### config.mk
export PLATFORM = ihp-sg13g2
export DESIGN_NAME = hazard_unit_flat
export DESIGN_NICKNAME = d
export VERILOG_FILES = /design/src/rtl/hazard_pkg.sv /design/src/rtl/hazard_unit_if.sv /design/src/rtl/hazard_unit_load_use_cmp.sv /design/src/rtl/hazard_unit.sv /design/src/flat_wrapper.sv
export SDC_FILE = /design/constraint.sdc
export NUM_CORES = 1
export LEC_CHECK = 0
export ABC_AREA = 1
export BUFFER_PORTS_ARGS = -buffer_cell sg13g2_buf_2
export CAP_MARGIN = 0
export CORE_UTILIZATION = 39
export DETAILED_ROUTE_END_ITERATION = 16
export SLEW_MARGIN = 30
export SYNTH_ARGS = -nofsm -noshare
export SYNTH_HDL_FRONTEND = slang
export SYNTH_SLANG_ARGS = --single-unit
### constraint.sdc
create_clock -name clk -period 5 [get_ports clk]
set_clock_uncertainty 0.2 [all_clocks]
set_input_delay 0.75 -clock clk [delete_from_list [all_inputs] [get_ports clk]]
set_output_delay 0.75 -clock clk [all_outputs]
set_load 0.02 [all_outputs]
### src/rtl/hazard_pkg.sv
// Shared encodings for the pipeline hazard controller: ID/EX mode codes and FSM states.
package hazard_pkg;

    localparam logic [1:0] HZ_BUBBLE = 2'b00;
    localparam logic [1:0] HZ_LOAD   = 2'b01;
    localparam logic [1:0] HZ_HOLD   = 2'b10;

    typedef enum logic {
        ST_RUN     = 1'b0,
        ST_MC_BUSY = 1'b1
    } hz_state_e;

endpackage

### src/rtl/hazard_unit_if.sv
// Hazard-control bundle between the pipeline datapath (master) and hazard_unit (slave).
interface hazard_unit_if #(
    parameter int CNT_W = 16
);
    logic [4:0]       IF_ID_Rs;
    logic [4:0]       IF_ID_Rt;
    logic             ID_UsesRs;
    logic             ID_UsesRt;
    logic             ID_Jump;
    logic             ID_EX_MemRead;
    logic [4:0]       ID_EX_Rt;
    logic             EX_BranchTaken;
    logic             EX_MultiCycle;
    logic             PC_Write;
    logic             IF_ID_Write;
    logic             IF_ID_Flush;
    logic [1:0]       ID_EX_Hazard;
    logic             Hazard_Delay;
    logic             EX_MEM_Bubble;
    logic [CNT_W-1:0] Stall_Cnt;
    logic [CNT_W-1:0] Flush_Cnt;

    modport master (
        output IF_ID_Rs, IF_ID_Rt, ID_UsesRs, ID_UsesRt, ID_Jump,
               ID_EX_MemRead, ID_EX_Rt, EX_BranchTaken, EX_MultiCycle,
        input  PC_Write, IF_ID_Write, IF_ID_Flush, ID_EX_Hazard,
               Hazard_Delay, EX_MEM_Bubble, Stall_Cnt, Flush_Cnt
    );

    modport slave (
        input  IF_ID_Rs, IF_ID_Rt, ID_UsesRs, ID_UsesRt, ID_Jump,
               ID_EX_MemRead, ID_EX_Rt, EX_BranchTaken, EX_MultiCycle,
        output PC_Write, IF_ID_Write, IF_ID_Flush, ID_EX_Hazard,
               Hazard_Delay, EX_MEM_Bubble, Stall_Cnt, Flush_Cnt
    );
endinterface

### src/rtl/hazard_unit_load_use_cmp.sv
// Combinational load-use detector; also shared with the forwarding unit's checks.
module load_use_cmp (
    input  logic       mem_read_i,
    input  logic [4:0] ex_rt_i,
    input  logic [4:0] rs_i,
    input  logic [4:0] rt_i,
    input  logic       uses_rs_i,
    input  logic       uses_rt_i,
    output logic       hazard_o
);
    // $zero is never a real dependency
    assign hazard_o = mem_read_i && (ex_rt_i != 5'd0) &&
                      ((uses_rs_i && (ex_rt_i == rs_i)) ||
                       (uses_rt_i && (ex_rt_i == rt_i)));
endmodule

### src/rtl/hazard_unit.sv
// Stall/flush/bubble controller for the 5-stage core, with multi-cycle EX hold FSM
// and saturating stall/flush event counters.
//
// state      | meaning
// ST_RUN     | normal priority evaluation of branch / multi-cycle / load-use / jump
// ST_MC_BUSY | multi-cycle op in EX; hold front of pipe until mc_cnt reaches 0
module hazard_unit
    import hazard_pkg::*;
#(
    parameter int MUL_LAT = 4,
    parameter int CNT_W   = 16
) (
    input  logic        clk,
    input  logic        reset,
    hazard_unit_if.slave hz
);
    localparam int              MC_W    = (MUL_LAT > 2) ? $clog2(MUL_LAT) : 1;
    localparam bit              MC_EN   = (MUL_LAT > 1);
    localparam logic [MC_W-1:0] MC_LOAD = MC_W'((MUL_LAT > 1) ? MUL_LAT - 2 : 0);

    hz_state_e        state_q, state_d;
    logic [MC_W-1:0]  mc_cnt_q, mc_cnt_d;
    logic [CNT_W-1:0] stall_cnt_q, flush_cnt_q;
    logic             stall_inc, flush_inc;
    logic             load_use;
    logic             pc_write, if_id_write, if_id_flush, hazard_delay, ex_mem_bubble;
    logic [1:0]       id_ex_hazard;
    logic             releasing;

    load_use_cmp u_load_use_cmp (
        .mem_read_i (hz.ID_EX_MemRead),
        .ex_rt_i    (hz.ID_EX_Rt),
        .rs_i       (hz.IF_ID_Rs),
        .rt_i       (hz.IF_ID_Rt),
        .uses_rs_i  (hz.ID_UsesRs),
        .uses_rt_i  (hz.ID_UsesRt),
        .hazard_o   (load_use)
    );

    always_ff @(posedge clk) begin
        if (reset) begin
            state_q     <= ST_RUN;
            mc_cnt_q    <= '0;
            stall_cnt_q <= '0;
            flush_cnt_q <= '0;
        end else begin
            state_q  <= state_d;
            mc_cnt_q <= mc_cnt_d;
            if (stall_inc && (stall_cnt_q != '1)) stall_cnt_q <= stall_cnt_q + 1'b1;
            if (flush_inc && (flush_cnt_q != '1)) flush_cnt_q <= flush_cnt_q + 1'b1;
        end
    end

    always_comb begin
        state_d       = state_q;
        mc_cnt_d      = mc_cnt_q;
        pc_write      = 1'b0;
        if_id_write   = 1'b0;
        if_id_flush   = 1'b0;
        id_ex_hazard  = HZ_BUBBLE;
        hazard_delay  = 1'b0;
        ex_mem_bubble = 1'b0;
        stall_inc     = 1'b0;
        flush_inc     = 1'b0;
        releasing     = (state_q == ST_MC_BUSY);

        if (reset) begin
            if_id_flush   = 1'b1;
            hazard_delay  = 1'b1;
            ex_mem_bubble = 1'b1;
            state_d       = ST_RUN;
        end else if (state_q == ST_MC_BUSY && mc_cnt_q != '0) begin
            id_ex_hazard  = HZ_HOLD;
            ex_mem_bubble = 1'b1;
            mc_cnt_d      = mc_cnt_q - 1'b1;
        end else begin
            // release cycle shares the RUN rules but never re-enters MC_BUSY
            state_d = ST_RUN;
            if (hz.EX_BranchTaken) begin
                pc_write     = 1'b1;
                if_id_flush  = 1'b1;
                hazard_delay = 1'b1;
                id_ex_hazard = HZ_LOAD;
                flush_inc    = 1'b1;
            end else if (MC_EN && hz.EX_MultiCycle && !releasing) begin
                id_ex_hazard  = HZ_HOLD;
                ex_mem_bubble = 1'b1;
                mc_cnt_d      = MC_LOAD;
                state_d       = ST_MC_BUSY;
            end else if (load_use) begin
                id_ex_hazard = HZ_BUBBLE;
                stall_inc    = 1'b1;
            end else if (hz.ID_Jump) begin
                pc_write     = 1'b1;
                if_id_flush  = 1'b1;
                id_ex_hazard = HZ_LOAD;
                flush_inc    = 1'b1;
            end else begin
                pc_write     = 1'b1;
                if_id_write  = 1'b1;
                id_ex_hazard = HZ_LOAD;
            end
        end
    end

    assign hz.PC_Write      = pc_write;
    assign hz.IF_ID_Write   = if_id_write;
    assign hz.IF_ID_Flush   = if_id_flush;
    assign hz.ID_EX_Hazard  = id_ex_hazard;
    assign hz.Hazard_Delay  = hazard_delay;
    assign hz.EX_MEM_Bubble = ex_mem_bubble;
    assign hz.Stall_Cnt     = stall_cnt_q;
    assign hz.Flush_Cnt     = flush_cnt_q;

endmodule

### src/flat_wrapper.sv
// flat-port wrapper written by rule: the top's interface ports become plain ports
module hazard_unit_flat import hazard_pkg::*;
#(
    parameter int MUL_LAT = 4,
    parameter int CNT_W   = 16
)
  (clk, reset, hz_IF_ID_Rs, hz_IF_ID_Rt, hz_ID_UsesRs, hz_ID_UsesRt, hz_ID_Jump, hz_ID_EX_MemRead, hz_ID_EX_Rt, hz_EX_BranchTaken, hz_EX_MultiCycle, hz_PC_Write, hz_IF_ID_Write, hz_IF_ID_Flush, hz_ID_EX_Hazard, hz_Hazard_Delay, hz_EX_MEM_Bubble, hz_Stall_Cnt, hz_Flush_Cnt);
  hazard_unit_if #(.CNT_W(CNT_W)) hz_i ();
  input  logic clk;
  input  logic reset;
  input wire logic [$bits(hz_i.IF_ID_Rs)-1:0] hz_IF_ID_Rs;
  input wire logic [$bits(hz_i.IF_ID_Rt)-1:0] hz_IF_ID_Rt;
  input wire logic [$bits(hz_i.ID_UsesRs)-1:0] hz_ID_UsesRs;
  input wire logic [$bits(hz_i.ID_UsesRt)-1:0] hz_ID_UsesRt;
  input wire logic [$bits(hz_i.ID_Jump)-1:0] hz_ID_Jump;
  input wire logic [$bits(hz_i.ID_EX_MemRead)-1:0] hz_ID_EX_MemRead;
  input wire logic [$bits(hz_i.ID_EX_Rt)-1:0] hz_ID_EX_Rt;
  input wire logic [$bits(hz_i.EX_BranchTaken)-1:0] hz_EX_BranchTaken;
  input wire logic [$bits(hz_i.EX_MultiCycle)-1:0] hz_EX_MultiCycle;
  output wire logic [$bits(hz_i.PC_Write)-1:0] hz_PC_Write;
  output wire logic [$bits(hz_i.IF_ID_Write)-1:0] hz_IF_ID_Write;
  output wire logic [$bits(hz_i.IF_ID_Flush)-1:0] hz_IF_ID_Flush;
  output wire logic [$bits(hz_i.ID_EX_Hazard)-1:0] hz_ID_EX_Hazard;
  output wire logic [$bits(hz_i.Hazard_Delay)-1:0] hz_Hazard_Delay;
  output wire logic [$bits(hz_i.EX_MEM_Bubble)-1:0] hz_EX_MEM_Bubble;
  output wire logic [$bits(hz_i.Stall_Cnt)-1:0] hz_Stall_Cnt;
  output wire logic [$bits(hz_i.Flush_Cnt)-1:0] hz_Flush_Cnt;
  assign hz_i.IF_ID_Rs = hz_IF_ID_Rs;
  assign hz_i.IF_ID_Rt = hz_IF_ID_Rt;
  assign hz_i.ID_UsesRs = hz_ID_UsesRs;
  assign hz_i.ID_UsesRt = hz_ID_UsesRt;
  assign hz_i.ID_Jump = hz_ID_Jump;
  assign hz_i.ID_EX_MemRead = hz_ID_EX_MemRead;
  assign hz_i.ID_EX_Rt = hz_ID_EX_Rt;
  assign hz_i.EX_BranchTaken = hz_EX_BranchTaken;
  assign hz_i.EX_MultiCycle = hz_EX_MultiCycle;
  assign hz_PC_Write = hz_i.PC_Write;
  assign hz_IF_ID_Write = hz_i.IF_ID_Write;
  assign hz_IF_ID_Flush = hz_i.IF_ID_Flush;
  assign hz_ID_EX_Hazard = hz_i.ID_EX_Hazard;
  assign hz_Hazard_Delay = hz_i.Hazard_Delay;
  assign hz_EX_MEM_Bubble = hz_i.EX_MEM_Bubble;
  assign hz_Stall_Cnt = hz_i.Stall_Cnt;
  assign hz_Flush_Cnt = hz_i.Flush_Cnt;
  hazard_unit #(.MUL_LAT(MUL_LAT), .CNT_W(CNT_W)) u_core (.clk(clk), .reset(reset), .hz(hz_i));
endmodule
-- Yosys cells after proc, flatten, opt, wreduce, memory -nomap -nowiden
Index checks and enable logic that the tools add are counted.
Widths: inputs -> output; s select.
- bits in registers: 35
- latch bits: 0
- memory bits (writable): 0
- bits in read-only memories: 0
- input bits: 23
- logic and storage cells: 64
- memories: 0
- $add $sub $neg: 3
- multipliers: 0
- divide/modulo/power cells: 0
- order comparisons: 0
- equality and inequality tests: 5
- shifts and indexed selects: 0
- multiplexer cells: 38
- bitwise logic cells: 0
- reductions and logical operators: 14
- operators by type and width (kind ; number):
    $add 16x1->16 const B ; 2
    $ne 16x16->1 const B ; 2
    $mux 1 ; 31
    $mux 2 ; 7
    $eq 5x5->1 ; 2
    $logic_and 1x1->1 ; 8
    $reduce_bool 5->1 ; 1
    $reduce_bool 2->1 ; 2
    $ne 2x1->1 const B ; 1
    $reduce_and 2->1 ; 1
    $sub 2x1->2 const B ; 1
    $logic_not 1->1 ; 1
    $logic_or 1x1->1 ; 1

-- Logic depth before layout (Yosys ltp)
Gate-level depths: netlist of the first run.
- depth in word-level cells: 10
- depth in mapped cells: 15
- depth with buffers taken out: 15

-- Hierarchy
Synthesis of the first run repeated with hierarchy kept, for this count alone.
- cell total of the unflattened synthesis: 267
- area, all modules: 3681.3 µm²
- by module, submodules not included (module ; instances ; cells each ; area an instance (µm²) ; seq. area each (µm²)):
    hazard_unit ; 1 ; 230 ; 3363.8 ; 1714.6
    load_use_cmp ; 1 ; 37 ; 317.5 ; 0.0

-- Worst setup path before layout of the first run
No wires, ideal clock.
- path kind: input -> output
- start: input port reset
- end: output port hz_ID_EX_Hazard[0]
- data arrival time: 1.451 ns
- data required time: 4.050 ns
- slack: 2.599 ns
- stages on the path: 5
- path buffers: 3
- path through: inv_1 -> buf_1 -> buf_1 -> and3_1 -> buf_1
- word-level cells in the longest chain between the ends: 1
- RTL lines (item ; line ; text):
    start, declared ; flat_wrapper.sv:10 ; input logic reset;
    $mux 2 ; hazard_unit.sv:67 ; if (reset) begin
    end, declared ; flat_wrapper.sv:23 ; output wire logic [$bits(hz_i.ID_EX_Hazard)-1:0] hz_ID_EX_Hazard;
Every way passes these cells.

-- Worst setup path in the final report of the first run
- start: input port hz_ID_EX_Rt[4]
- end: output port hz_IF_ID_Flush
- word-level cells in the longest chain between the ends: 9
- elaborated cells on any way between the ends: 13
- those cells by class: eq/ne: 2; mux: 5; reduce/logical: 6
- RTL lines (item ; line ; text):
    start, declared ; flat_wrapper.sv:17 ; input wire logic [$bits(hz_i.ID_EX_Rt)-1:0] hz_ID_EX_Rt;
    $eq 5x5->1 (on tied branches) ; hazard_unit_load_use_cmp.sv:13, hazard_unit_load_use_cmp.sv:14 ;
    $logic_and 1x1->1 (on tied branches) ; hazard_unit_load_use_cmp.sv:13, hazard_unit_load_use_cmp.sv:14 ;
    $logic_or 1x1->1 ; hazard_unit_load_use_cmp.sv:13 ; ((uses_rs_i && (ex_rt_i == rs_i)) ||
    $logic_and 1x1->1 (*) ; hazard_unit_load_use_cmp.sv:12 ; assign hazard_o = mem_read_i && (ex_rt_i != 5'd0) &&
    $mux 1 (*) ; hazard_unit.sv:90 ; end else if (load_use) begin
    $mux 1 (*) ; hazard_unit.sv:85 ; end else if (MC_EN && hz.EX_MultiCycle && !releasing) begin
    $mux 1 (*) ; hazard_unit.sv:79 ; if (hz.EX_BranchTaken) begin
    $mux 1 (*) ; hazard_unit.sv:72 ; end else if (state_q == ST_MC_BUSY && mc_cnt_q != '0) begin
    $mux 1 (*) ; hazard_unit.sv:67 ;
    end, declared ; flat_wrapper.sv:22 ; output wire logic [$bits(hz_i.IF_ID_Flush)-1:0] hz_IF_ID_Flush;
Every way passes the cells marked *; elsewhere a longest branch is shown, timed or not.

==> results.md, run 1 <==
Global routing:
- The pin count of the biggest net entering global routing is 9.
- The via count of the first global-routing pass came to roughly 2000.
- The overall routing resource usage is roughly 6.0%.
- The number of antenna violations at the first check in global routing is 0.
- The first-pass GRT wire length is roughly 12000 um.
- The remaining global-route overflow is 0.

Clocking:
- The post-CTS setup repair buffer count is 0.
- The number of buffers on the longest clock path is 2.
- The clock buffer count from CTS is 9.
- The number of H-tree branching levels is 3.
- TritonCTS built the clock tree.
- The number of sinks driven by the clock tree is 35.
- For the worst-skew pair, the clock arrives at the later sink with an insertion delay of between 200 and 250 ps.
- Clock tree synthesis selected as its root buffer the cell sg13g2_buf_4.
- After clock tree synthesis, the clock-pin slew on the worst setup and hold paths is about 40 ps.
- The number of hold buffers added after CTS is 0.
- The total of cells resized after clock tree synthesis is 0.

Logic synthesis:
- Of all cell types, the one taking the most synthesized area is sg13g2_dfrbpq_1.
- The complex-gate fraction of the synthesized area is 7.31%.
- Among all cell types in the netlist, the one instantiated most often is sg13g2_nand2_1.
- Of the post-synthesis cell area, the part taken by muxes is 0%.
- The post-synthesis instance area is about 0.0040 mm^2.
- The area share of xor/xnor cells in the synthesized design is 6.50%.
- The dominant combinational cell family by area after synthesis is simple AND/OR/NAND/NOR gates.
- Ranked by total cell area, the synthesized netlist is headed by sg13g2_dfrbpq_1 43%, sg13g2_nand2_1 10%, sg13g2_nand2_2 5.1%.
- In this run the biggest area consumer among cell types represents approximately 43% of the synthesized area.
- The yosys synthesis warning count is 1.
- In the synthesized netlist the dominant register cell turns out to be sg13g2_dfrbpq_1.
- The share of the Yosys chip area taken by registers is 42.6%.
- The mean instance size in the synthesized netlist is 13.8 um^2.
- The number of standard cells after synthesis is a little under 300.
- Ranked by instance count, the synthesized netlist is headed by 57 x sg13g2_nand2_1, 35 x sg13g2_dfrbpq_1, 28 x sg13g2_inv_1.
- The register bit count reported by yosys is 35.
- The count of different cell masters after synthesis is 28.
- Of the total synthesized cell area, the portion taken by AND, OR, NAND and NOR gates is ~37%.

Drt:
- The remaining design rule violation count is 0.
- After detailed routing, the Metal4 layer carries about 70 um of wire.
- The total wire length after detailed routing is ~7800 um.
- The routed layout has 2047 vias.
- The average detailed-routed wire length per instance is 19.2 um.
- The routed design uses around 3300 um of Metal3 wire.
- The detailed-route vias per instance is approximately 5.1.
- After detailed routing, the wire length on Metal2 is 4400 um.
- For this run, the detailed router's first-pass iteration total came to 4.
- The first routing iteration left 92 violations.
- Once detail routing completed, the nets flagged for antenna violations numbered 0.

Placed design:
- Input and output buffers added on the ports amount to between 60 and 70.
- Detailed placement ended at an HPWL of roughly 6400 um.
- At the end of routability-driven placement, the weighted congestion stood at 0.474.

STA:
- The number of endpoints failing setup at the final stage is 0.
- The max-slew violation count is 0.
- Timing would allow up to 394 MHz.
- The time the final worst path needs with I/O delays and setup is roughly 2500 ps.
- The total count of hold-check failures in the final report is 0.
- The number of max-fanout violations in the final report came to 0.
- Setup repair after global routing left no endpoint under its margin.
- The final period utilization is 50.8%.
- Setup total negative slack on the finished layout was measured at 0 ps.
- The worst-case headroom to the max-slew limit is between 80% and 90%.
- At the pin with the least slew margin, the transition time is about 370 ps.

Status:
- The run finished with clean final reports.

Power:
- The total power is roughly 570 uW.
- The highest ir drop seen on vdd is roughly 0.0013 V.
- For this design the static power due to leakage is approximately 0.32 uW.
- The ratio of total power to cell area is around 120 mW/mm^2.

Min path:
- Along the worst hold path, the cell count comes to 2.
- The worst min-delay path endpoint is u_core.hz.Flush_Cnt[2].
- The type of the worst min-delay path is flop to flop.
- The hold path startpoint is u_core.hz.Flush_Cnt[2].

Worst setup path:
- The worst register-to-register path ends at u_core.hz.Stall_Cnt[3].
- In this run the worst path has a maximum fanout of 3.
- For the worst setup path, the data required time is just over 4000 ps.
- The internal reg-to-reg setup slack is 2460 ps.
- The start-to-end type of the worst setup path is primary input to primary output.
- The arrival time at the worst endpoint is roughly 1600 ps.
- STA classifies the critical path endpoint as a primary output.
- The start of the worst register-to-register path is u_core.hz.Stall_Cnt[0].
- The kind of launch point of the worst setup path is a primary input.
- The number of cells on the worst reg-to-reg path is 12.

Floorplan:
- The y dimension of the die is about 140 um.
- The die covers around 0.019 mm^2.
- The die is about 140 um wide.
- The number of I/O pins is 62.
- The total area inside the core boundary comes to between 0.009 and 0.01 mm^2.
- Row generation in the floorplan step produced 26 rows.
- Tap insertion was completed with 0 tapcells.
- For this configuration, the core starts out at a cell density of about two fifths.

Final layout:
- Cells with a size suffix above 1 make up about a quarter of the layout.
- The number of antenna diodes in the final layout is 0.
- In the final layout, the multi-input gates occupy just over 0.002 mm^2.
- At the end of the flow, the number of nets in the layout was 424.
- From synthesis to final layout, the design area changed by 23.9%.
- The layout has approximately 630 filler cells.
- The register cell area after layout is 0.00171 mm^2.

Flow run:
- Max-cap violations in this run came to 0.
==> power by group <==
part	switching, uW	internal, uW
Clock	70.3	68.9
Sequential	2.32	384
Combinational	27.9	18.9
==> layer usage <==
metal / GRT usage, % / share of wire (%) / vias up
Metal5: 0 / 0.039 / -
Metal4: 0 / 0.90 / 2
Metal1: - / - / 1139
Metal2: 15.2 / 57 / 880
Metal3: 9.30 / 42 / 26
==> cells by family (layout without fill, tap and decap cells) <==
logic type	after synthesis	count (layout)
flops	35	35
xor+xnor	18	18
compound gates	30	30
simple gates	170	170
other cells	1	35
buf+inv	37	116
==> registers in the layout, indices dropped and copies added, names as in the netlist <==
signal / cells
u_core.hz.Flush_Cnt: 16
u_core.hz.Stall_Cnt: 16
u_core.releasing: 1
u_core.mc_cnt_q: 2
==> worst max-delay path, stage by stage <==
cell and delay (ps):
sg13g2_buf_2 70, sg13g2_xor2_1 100, sg13g2_nor4_1 170, sg13g2_nand2_1 80, sg13g2_nand2_1 60, sg13g2_nand3_1 90
sg13g2_nand3_1 90, sg13g2_nand2_1 60, sg13g2_buf_2 100
==> cell usage in the layout, fill, tap and decap left out, types with 3 or more instances in the layout <==
cell type / count
sg13g2_xnor2_1: 14
sg13g2_nor3_2: 3
sg13g2_nor2b_1: 18
sg13g2_buf_1: 11
sg13g2_nor4_1: 3
sg13g2_o21ai_1: 9
sg13g2_nand2_2: 19
sg13g2_nand3_1: 18
sg13g2_a21oi_1: 17
sg13g2_xor2_1: 4
sg13g2_buf_2: 61
sg13g2_nor2_1: 27
sg13g2_nand4_1: 4
sg13g2_nor3_1: 6
sg13g2_nand2_1: 57
sg13g2_inv_1: 33
sg13g2_dfrbpq_1: 35
sg13g2_buf_4: 9
sg13g2_nor2b_2: 6
sg13g2_tiehi: 35
sg13g2_a21oi_2: 4
sg13g2_nand2b_1: 3
==> cell type report <==
cell class	count	area share, %
repair buffers	72	12.7
inverters	30	3.35
clock buffers	9	2.62
flip-flops and latches	35	34.4
multi-input cells	218	41.3
clock inverters	5	0.546
tie cells	35	5.10
==> through the flow <==
step | utilization [%] | instances | hold slack (ps) | cell area (um^2) | setup slack, ps
final | 50.3 | 404 | 110 | 4980 | 2460
after global routing | 50.3 | 404 | 141 | 4980 | 2180
after CTS | 50.3 | 404 | 117 | 4980 | 2450
after detailed placement | 48.7 | 390 | 103 | 4820 | 2450
after global placement | 48.7 | 390 | 105 | 4820 | 2450
after floorplan | - | 325 | 88.8 | 4270 | 2600
==> worst max-delay path by stage <==
stage	from	end	slack [ps]
5_1_grt	u_core.hz.Stall_Cnt[0]	u_core.hz.Stall_Cnt[3]	2180
3_3_place_gp	hz_ID_EX_Rt[4]	hz_IF_ID_Flush	2450
3_5_place_dp	hz_ID_EX_Rt[4]	hz_IF_ID_Flush	2450
6_report	hz_ID_EX_Rt[4]	hz_IF_ID_Flush	2460
2_1_floorplan	reset	hz_ID_EX_Hazard[0]	2600
4_1_cts	hz_ID_EX_Rt[4]	hz_IF_ID_Flush	2450
No activity file was read; power rests on OpenSTA's default activity.
==> inputs of run 2 (changes only) <==
Clock period 5 ns to 2.55 ns, I/O delays scaled along.
==> run 2 against run 1 <==
- worst setup slack got worse by 2100 ps
- power increased by 96%
- worst hold slack improved by 9.3 ps
- combinational power increased by 95%
- core utilization increased by 0.53 points
- critical path depth increased by 8
- largest cell class unchanged
- largest power group unchanged
- count of clock-buffer cells in the layout unchanged
- cell count increased by 1.5%
==> results.md, run 2 (synthesis results as in run 1) <==
STA:
- The worst hold slack is 120 ps (was 110 ps).
- The max-slew violation count is 0 (unchanged).
- The transition time of the tightest slew-check pin is 288 ps (was 366 ps).
- The number of endpoints failing setup at the final stage is 0 (unchanged).
- The worst-case headroom to the max-slew limit is 88.5% (was 85.4%).
- The number of max-fanout violations in the final report was 0 (unchanged).
- The final period utilization is roughly 86%.
- Counting I/O delays and the setup requirement, the final critical path takes 2200 ps.
- Timing would allow up to roughly 450 MHz.
- The total count of hold-check failures in the final report was 0 (unchanged).
- Setup repair after global routing missed its margin: false (unchanged).
- The aggregate negative setup slack is 0 ps (unchanged).

Final layout:
- The post-layout net count is 430 (was 424).
- The number of inserted diodes is 0 (unchanged).
- The relative area change from synthesis to final layout came to 25.2% (was 23.9%).
- The leading cell type in the layout, fill and taps excluded is sg13g2_buf_2 (unchanged).
- Highest-count cells in the layout ignoring fill and taps: 62 x sg13g2_buf_2, 57 x sg13g2_nand2_1, 35 x sg13g2_dfrbpq_1, 35 x sg13g2_tiehi, 33 x sg13g2_inv_1 (was 61 x sg13g2_buf_2, 57 x sg13g2_nand2_1, 35 x sg13g2_dfrbpq_1, 35 x sg13g2_tiehi, 33 x sg13g2_inv_1).
- The area of combinational cells with multiple inputs is 0.00206 mm^2 (unchanged).
- The number of inserted filler cells in the final layout was 611 (was 631).
- The register cell area after layout came to 0.00171 mm^2 (unchanged).
- The fraction of final layout cells sized beyond drive strength 1 is 26.1% (was 26.0%).

Floorplan:
- The tap cell count is 0 (unchanged).
- The number of I/O pins is 62 (unchanged).
- The core region area is 0.00991 mm^2 (unchanged).
- The die area came to 0.0186 mm^2 (unchanged).
- The y dimension of the die was 137 um (unchanged).
- The horizontal die dimension came to 137 um (unchanged).
- The starting density of the core is 40.6% (unchanged).
- The number of rows created at floorplan came to 26 (unchanged).

Drt:
- The detailed-router iteration count before antenna repair is 4 (unchanged).
- The violation count after the first detailed-route iteration is 107 (was 92).
- The detailed-route vias per instance is 4.84 (was 5.07).
- The total wire length after detailed routing is 7510 um (was 7770 um).
- The average detailed-routed wire length per instance is 18.3 um (was 19.2 um).
- The number of nets still failing antenna checks after routing was 0 (unchanged).
- The remaining design rule violation count is 0 (unchanged).
- The number of vias in the routed layout is 1983 (was 2047).

Global routing:
- The number of antenna violations at the first check in global routing is 0 (unchanged).
- The first-pass GRT wire length is 12300 um (about the same).
- The Metal4 usage is 0% (unchanged).
- The highest-utilization routing layer at the global route stage is Metal2 (unchanged).
- The pin count of the biggest net entering global routing is 9 (unchanged).
- The remaining global-route overflow was 0 (unchanged).
- The via count of the first global-routing pass was 2072 (was 2052).
- The global routing usage on Metal3 came to 9.28% (was 9.30%).
- The overall routing resource usage was 5.90% (was 5.97%).
- The global-route Metal2 utilization is 15.0% (was 15.2%).

Worst setup path:
- Cell-by-cell listing of the critical path: nand2_1 > nor2_1 > nand2_1 > nor2_1 > nand2_1 > nor2_1 > nand2_1 > nor2_1 > nand3_1 > nor2b_1 > nand4_1 > buf_4 > nand2_2 > buf_1 > nor2b_1 > nor2_1 > nor2_1 (was buf_2 > xor2_1 > nor4_1 > nand2_1 > nand2_1 > nand3_1 > nand3_1 > nand2_1 > buf_2).
- The data required time at the worst endpoint is 2470 ps (was 4050 ps).
- The critical-path cell with the highest stage delay is sg13g2_dfrbpq_1 (was sg13g2_nor4_1).
- The element type at the critical path end is a flop (was primary output).
- The arrival time at the worst endpoint is 2120 ps (was 1590 ps).
- The most frequent cell on the critical path is sg13g2_nor2_1 (was sg13g2_nand2_1).
- The internal reg-to-reg setup slack is 350 ps (was 2460 ps).
- The kind of launch point of the worst setup path is a flop (was primary input).
- The maximum fanout along the worst path was 6 (was 3).
- The start-to-end type of the worst setup path is flop to flop (was primary input to primary output).
- The longest individual stage delay on the worst path came to 210 ps (was 170 ps).
- The number of buffer and inverter instances along the worst setup path came to 2 (unchanged).
- The gate family responsible for the most delay along the worst path is simple AND/OR/NAND/NOR gates (unchanged).

Power:
- The leakage power of the design is 0.320 uW (was 0.321 uW).
- The total power came to 1120 uW (was 573 uW).
- The highest ir drop seen on vdd is 0.00251 V (was 0.00135 V).
- The ratio of total power to cell area is 223 mW/mm^2 (was 115 mW/mm^2).

Clocking:
- The number of H-tree branching levels is 3 (unchanged).
- The total of cells resized after clock tree synthesis was 0 (unchanged).
- The clock root buffer is sg13g2_buf_4 (unchanged).
- The clock buffer count from CTS is 9 (unchanged).
- The clock edge transition at the registers on the reported setup and hold paths was 40 ps (about the same).
- The clock tree from TritonCTS was done (unchanged).
- The number of buffers on the longest clock path is 2 (unchanged).
- The number of sinks driven by the clock tree is 35 (unchanged).
- The insertion delay to the later sink of the worst-skew pair came to 230 ps (was 220 ps).

Placed design:
- The half-perimeter wire length after detailed placement is 6100 um (was 6370 um).
- The number of port buffers came to 61 (unchanged).
- The final RePlAce weighted congestion came to 0.470 (was 0.474).

Flow run:
- The number of max-cap violations was 0 (unchanged).

Min path:
- The type of the worst min-delay path is flop to flop (unchanged).

Status:
- Status: complete, no violations (unchanged).
-- run 2: layout make-up --
type                       count  share of cell area (%)
multi-input combinational    218                    40.8
sequential                    35                    34.1
timing repair buffer          78                    13.6
tie                           35                    5.05
inverter                      30                    3.32
clock buffer                   9                    2.59
clock inverter                 5                   0.541
-- run 2: repair_timing --
action | 4_1_cts | 5_1_grt
setup buffers | 0 | 2
hold buffers | 0 | 0
setup endpoints to repair | 0 | 8
-- run 2: worst reg2reg max path: stages (launching register included) --
cell and delay, ps:
sg13g2_dfrbpq_1 210, sg13g2_nand2_1 80, sg13g2_nor2_1 90, sg13g2_nand2_1 90, sg13g2_nor2_1 130, sg13g2_nand2_1 90, sg13g2_nor2_1 110, sg13g2_nand2_1 70
sg13g2_nor2_1 110, sg13g2_nand3_1 120, sg13g2_nor2b_1 180, sg13g2_nand4_1 160, sg13g2_buf_4 110, sg13g2_nand2_2 50, sg13g2_buf_1 140, sg13g2_nor2b_1 70
sg13g2_nor2_1 60, sg13g2_nor2_1 30
-- run 2: path summary, 6_finish.rpt --
| path | startpoint | cells after the start | endpoint |
|---|---|---|---|
| max | u_core.hz.Flush_Cnt[0] | 17 | u_core.hz.Flush_Cnt[1] |
| min reg2reg | u_core.hz.Stall_Cnt[13] | 2 | u_core.hz.Stall_Cnt[13] |
| min | u_core.hz.Stall_Cnt[13] | 2 | u_core.hz.Stall_Cnt[13] |
| max reg2reg | u_core.hz.Flush_Cnt[0] | 17 | u_core.hz.Flush_Cnt[1] |
-- run 2: metrics by stage --
step	instance area (um^2)	std cells	setup WS, ps	utilization, %
after global placement	4860	394	394	49.0
after CTS	5010	408	239	50.6
after global routing	5030	410	62.8	50.8
after floorplan	4270	325	494	-
final	5030	410	347	50.8
after detailed placement	4860	394	258	49.0
-- run 2: where the power goes --
group	switching [uW]	total (uW)	internal, uW
clock network	140	275	135
registers	4.40	758	754
logic	53.6	91.3	37.7
total	198	1120	927
-- run 2: per-layer routing --
layer,part of all wire [%],wire [um],vias up
Metal5,0,0,-
Metal4,0.37,28,0
Metal3,43,3210,8
Metal2,57,4270,825
Metal1,-,-,1150
==> inputs of run 3 (changes only) <==
Settings changed: REMOVE_ABC_BUFFERS set to 1.
==> run 3 against run 2 <==
- clock power is 2% lower
- largest power group unchanged
- combinational power is 2% higher
- die area did not move
- critical path type unchanged
- maximum frequency shrank 0.23%
- critical path depth decreased by 1
- sequential power is essentially flat
- highest routed layer unchanged
- worst hold slack worse by 6.6 ps
- count of clock-buffer cells in the layout did not move
- global-route usage about the same
- cell count unchanged
- wire length up 0.75%
- via count increased by 0.96%
==> results.md, run 3 (synthesis results as in run 1) <==
Power:
- The total power was 1120 uW (about the same).
- The leakage power of the design is 0.321 uW (was 0.320 uW).
- The ratio of total power to cell area is 223 mW/mm^2 (about the same).
- The highest ir drop seen on vdd came to 0.00488 V (was 0.00251 V).

Clocking:
- The clock edge transition at the registers on the reported setup and hold paths is 40 ps (about the same).
- The insertion delay to the later sink of the worst-skew pair is 220 ps (was 230 ps).
- The number of H-tree branching levels was 3 (unchanged).
- The total of cells resized after clock tree synthesis is 0 (unchanged).
- The clock root buffer is sg13g2_buf_4 (unchanged).
- The number of buffers on the longest clock path is 2 (unchanged).
- The post-CTS setup repair buffer count is 0 (unchanged).
- The clock buffer count from CTS is 9 (unchanged).
- The number of hold buffers added after CTS was 0 (unchanged).
- The clock tree from TritonCTS is done (unchanged).
- The number of sinks driven by the clock tree is 35 (unchanged).

Floorplan:
- The horizontal die dimension is 137 um (unchanged).
- The number of I/O pins came to 62 (unchanged).
- The number of rows created at floorplan is 26 (unchanged).
- The starting density of the core was 40.6% (unchanged).
- The core region area is 0.00991 mm^2 (unchanged).
- The die area is 0.0186 mm^2 (unchanged).
- The y dimension of the die is 137 um (unchanged).
- The tap cell count is 0 (unchanged).

Status:
- Status: complete, no violations (unchanged).

STA:
- The achievable frequency is 453 MHz (was 454 MHz).
- The max-slew violation count was 0 (unchanged).
- The total count of hold-check failures in the final report was 0 (unchanged).
- The time the final worst path needs with I/O delays and setup was 2210 ps (was 2200 ps).
- The worst-case headroom to the max-slew limit came to 90.8% (was 88.5%).
- The aggregate negative setup slack was 0 ps (unchanged).
- The final period utilization is 86.6% (was 86.4%).
- The number of endpoints failing setup at the final stage is 0 (unchanged).
- The number of max-fanout violations in the final report was 0 (unchanged).
- The transition time of the tightest slew-check pin is 232 ps (was 288 ps).
- Setup repair after global routing missed its margin: false (unchanged).
- The setup slack of the critical path after layout is 342 ps (was 347 ps).

Placed design:
- The pre-CTS setup slack is 356 ps (was 258 ps).
- The number of port buffers is 61 (unchanged).
- The half-perimeter wire length after detailed placement is 6230 um (was 6100 um).
- The final RePlAce weighted congestion came to 0.473 (was 0.470).

Drt:
- The average detailed-routed wire length per instance is 18.4 um (was 18.3 um).
- The detailed-route vias per instance is 4.88 (was 4.84).
- The number of nets still failing antenna checks after routing is 0 (unchanged).
- The number of vias in the routed layout is 2002 (was 1983).
- The violation count after the first detailed-route iteration is 93 (was 107).
- The Metal3 routed wirelength is 2960 um (was 3210 um).
- The detailed-router iteration count before antenna repair is 4 (unchanged).
- The total wire length after detailed routing is 7560 um (was 7510 um).
- The Metal2 wire length is 4530 um (was 4270 um).
- The remaining design rule violation count is 0 (unchanged).
- The length of routed Metal4 wiring is 73 um (was 28 um).

Global routing:
- The number of antenna violations at the first check in global routing is 0 (unchanged).
- The via count of the first global-routing pass was 2074 (was 2072).
- The remaining global-route overflow came to 0 (unchanged).
- The overall routing resource usage is 5.86% (was 5.90%).
- The pin count of the biggest net entering global routing is 9 (unchanged).
- The first-pass GRT wire length was 12100 um (was 12300 um).

Final layout:
- Highest-count cells in the layout ignoring fill and taps: 62 x sg13g2_buf_2, 57 x sg13g2_nand2_1, 35 x sg13g2_dfrbpq_1, 35 x sg13g2_tiehi, 33 x sg13g2_inv_1 (unchanged).
- The post-layout net count is 430 (unchanged).
- The leading cell type in the layout, fill and taps excluded is sg13g2_buf_2 (unchanged).
- The area of combinational cells with multiple inputs was 0.00206 mm^2 (unchanged).
- The number of inserted diodes is 0 (unchanged).
- The fraction of final layout cells sized beyond drive strength 1 was 25.9% (was 26.1%).
- The register cell area after layout is 0.00171 mm^2 (unchanged).
- The number of inserted filler cells in the final layout is 615 (was 611).
- The relative area change from synthesis to final layout is 25.0% (was 25.2%).

Flow run:
- The number of max-cap violations is 0 (unchanged).

Min path:
- The type of the worst min-delay path is flop to flop (unchanged).

Worst setup path:
- The kind of launch point of the worst setup path is a flop (unchanged).
- The maximum fanout along the worst path is 8 (was 6).
- The start-to-end type of the worst setup path is flop to flop (unchanged).
- The element type at the critical path end is a flop (unchanged).
- The data required time at the worst endpoint is 2450 ps (was 2470 ps).
- The arrival time at the worst endpoint came to 2110 ps (was 2120 ps).
run 3: layout make-up:
cell class / instances / share of cell area [%]
Multi-Input combinational cell: 218 / 40.9
Sequential cell: 35 / 34.1
Timing Repair Buffer: 78 / 13.5
Tie cell: 35 / 5.05
Inverter: 30 / 3.32
Clock buffer: 9 / 2.60
Clock inverter: 5 / 0.541
run 3: final timing paths:
kind,cells past startpoint,slack (ps),startpoint,endpoint
max,16,340,u_core.hz.Flush_Cnt[0],u_core.hz.Flush_Cnt[1]
min,2,110,u_core.hz.Flush_Cnt[2],u_core.hz.Flush_Cnt[2]
max reg2reg,16,340,u_core.hz.Flush_Cnt[0],u_core.hz.Flush_Cnt[1]
min reg2reg,2,110,u_core.hz.Flush_Cnt[2],u_core.hz.Flush_Cnt[2]
run 3: through the flow:
stage / cell area [um^2] / utilization [%] / hold WS [ps] / std cells
after floorplan: 4190 / - / 81.7 / 318
after global placement: 4870 / 49.2 / 96.6 / 396
after detailed placement: 4870 / 49.2 / 100 / 396
after CTS: 5030 / 50.8 / 113 / 410
after global routing: 5030 / 50.8 / 136 / 410
final: 5030 / 50.8 / 113 / 410
run 3: critical path, stage by stage (launching register included):
cell	delay, ps
sg13g2_dfrbpq_1	210
sg13g2_nand2_1	80
sg13g2_nor2_1	90
sg13g2_nand2_1	80
sg13g2_nor2_1	120
sg13g2_nand2_1	90
sg13g2_nor2_1	110
sg13g2_nand2_1	70
sg13g2_nor2_1	100
sg13g2_nand3_1	110
sg13g2_nor2b_1	160
sg13g2_nand4_1	170
sg13g2_buf_1	170
sg13g2_buf_1	130
sg13g2_nand3b_1	70
sg13g2_nand2_1	60
sg13g2_nor2_1	60
run 3: power by group:
group / internal (uW) / switching, uW
combinational: 37.6 / 55.1
clock: 135 / 134
sequential: 754 / 4.56
run 3: layer usage:
| layer | track usage [%] | share of wire (%) | vias up |
|---|---|---|---|
| Metal1 | - | - | 1152 |
| Metal2 | 15.2 | 60 | 833 |
| Metal3 | 8.87 | 39 | 17 |
| Metal4 | 0.0760 | 0.97 | 0 |
| Metal5 | 0 | 0 | - |
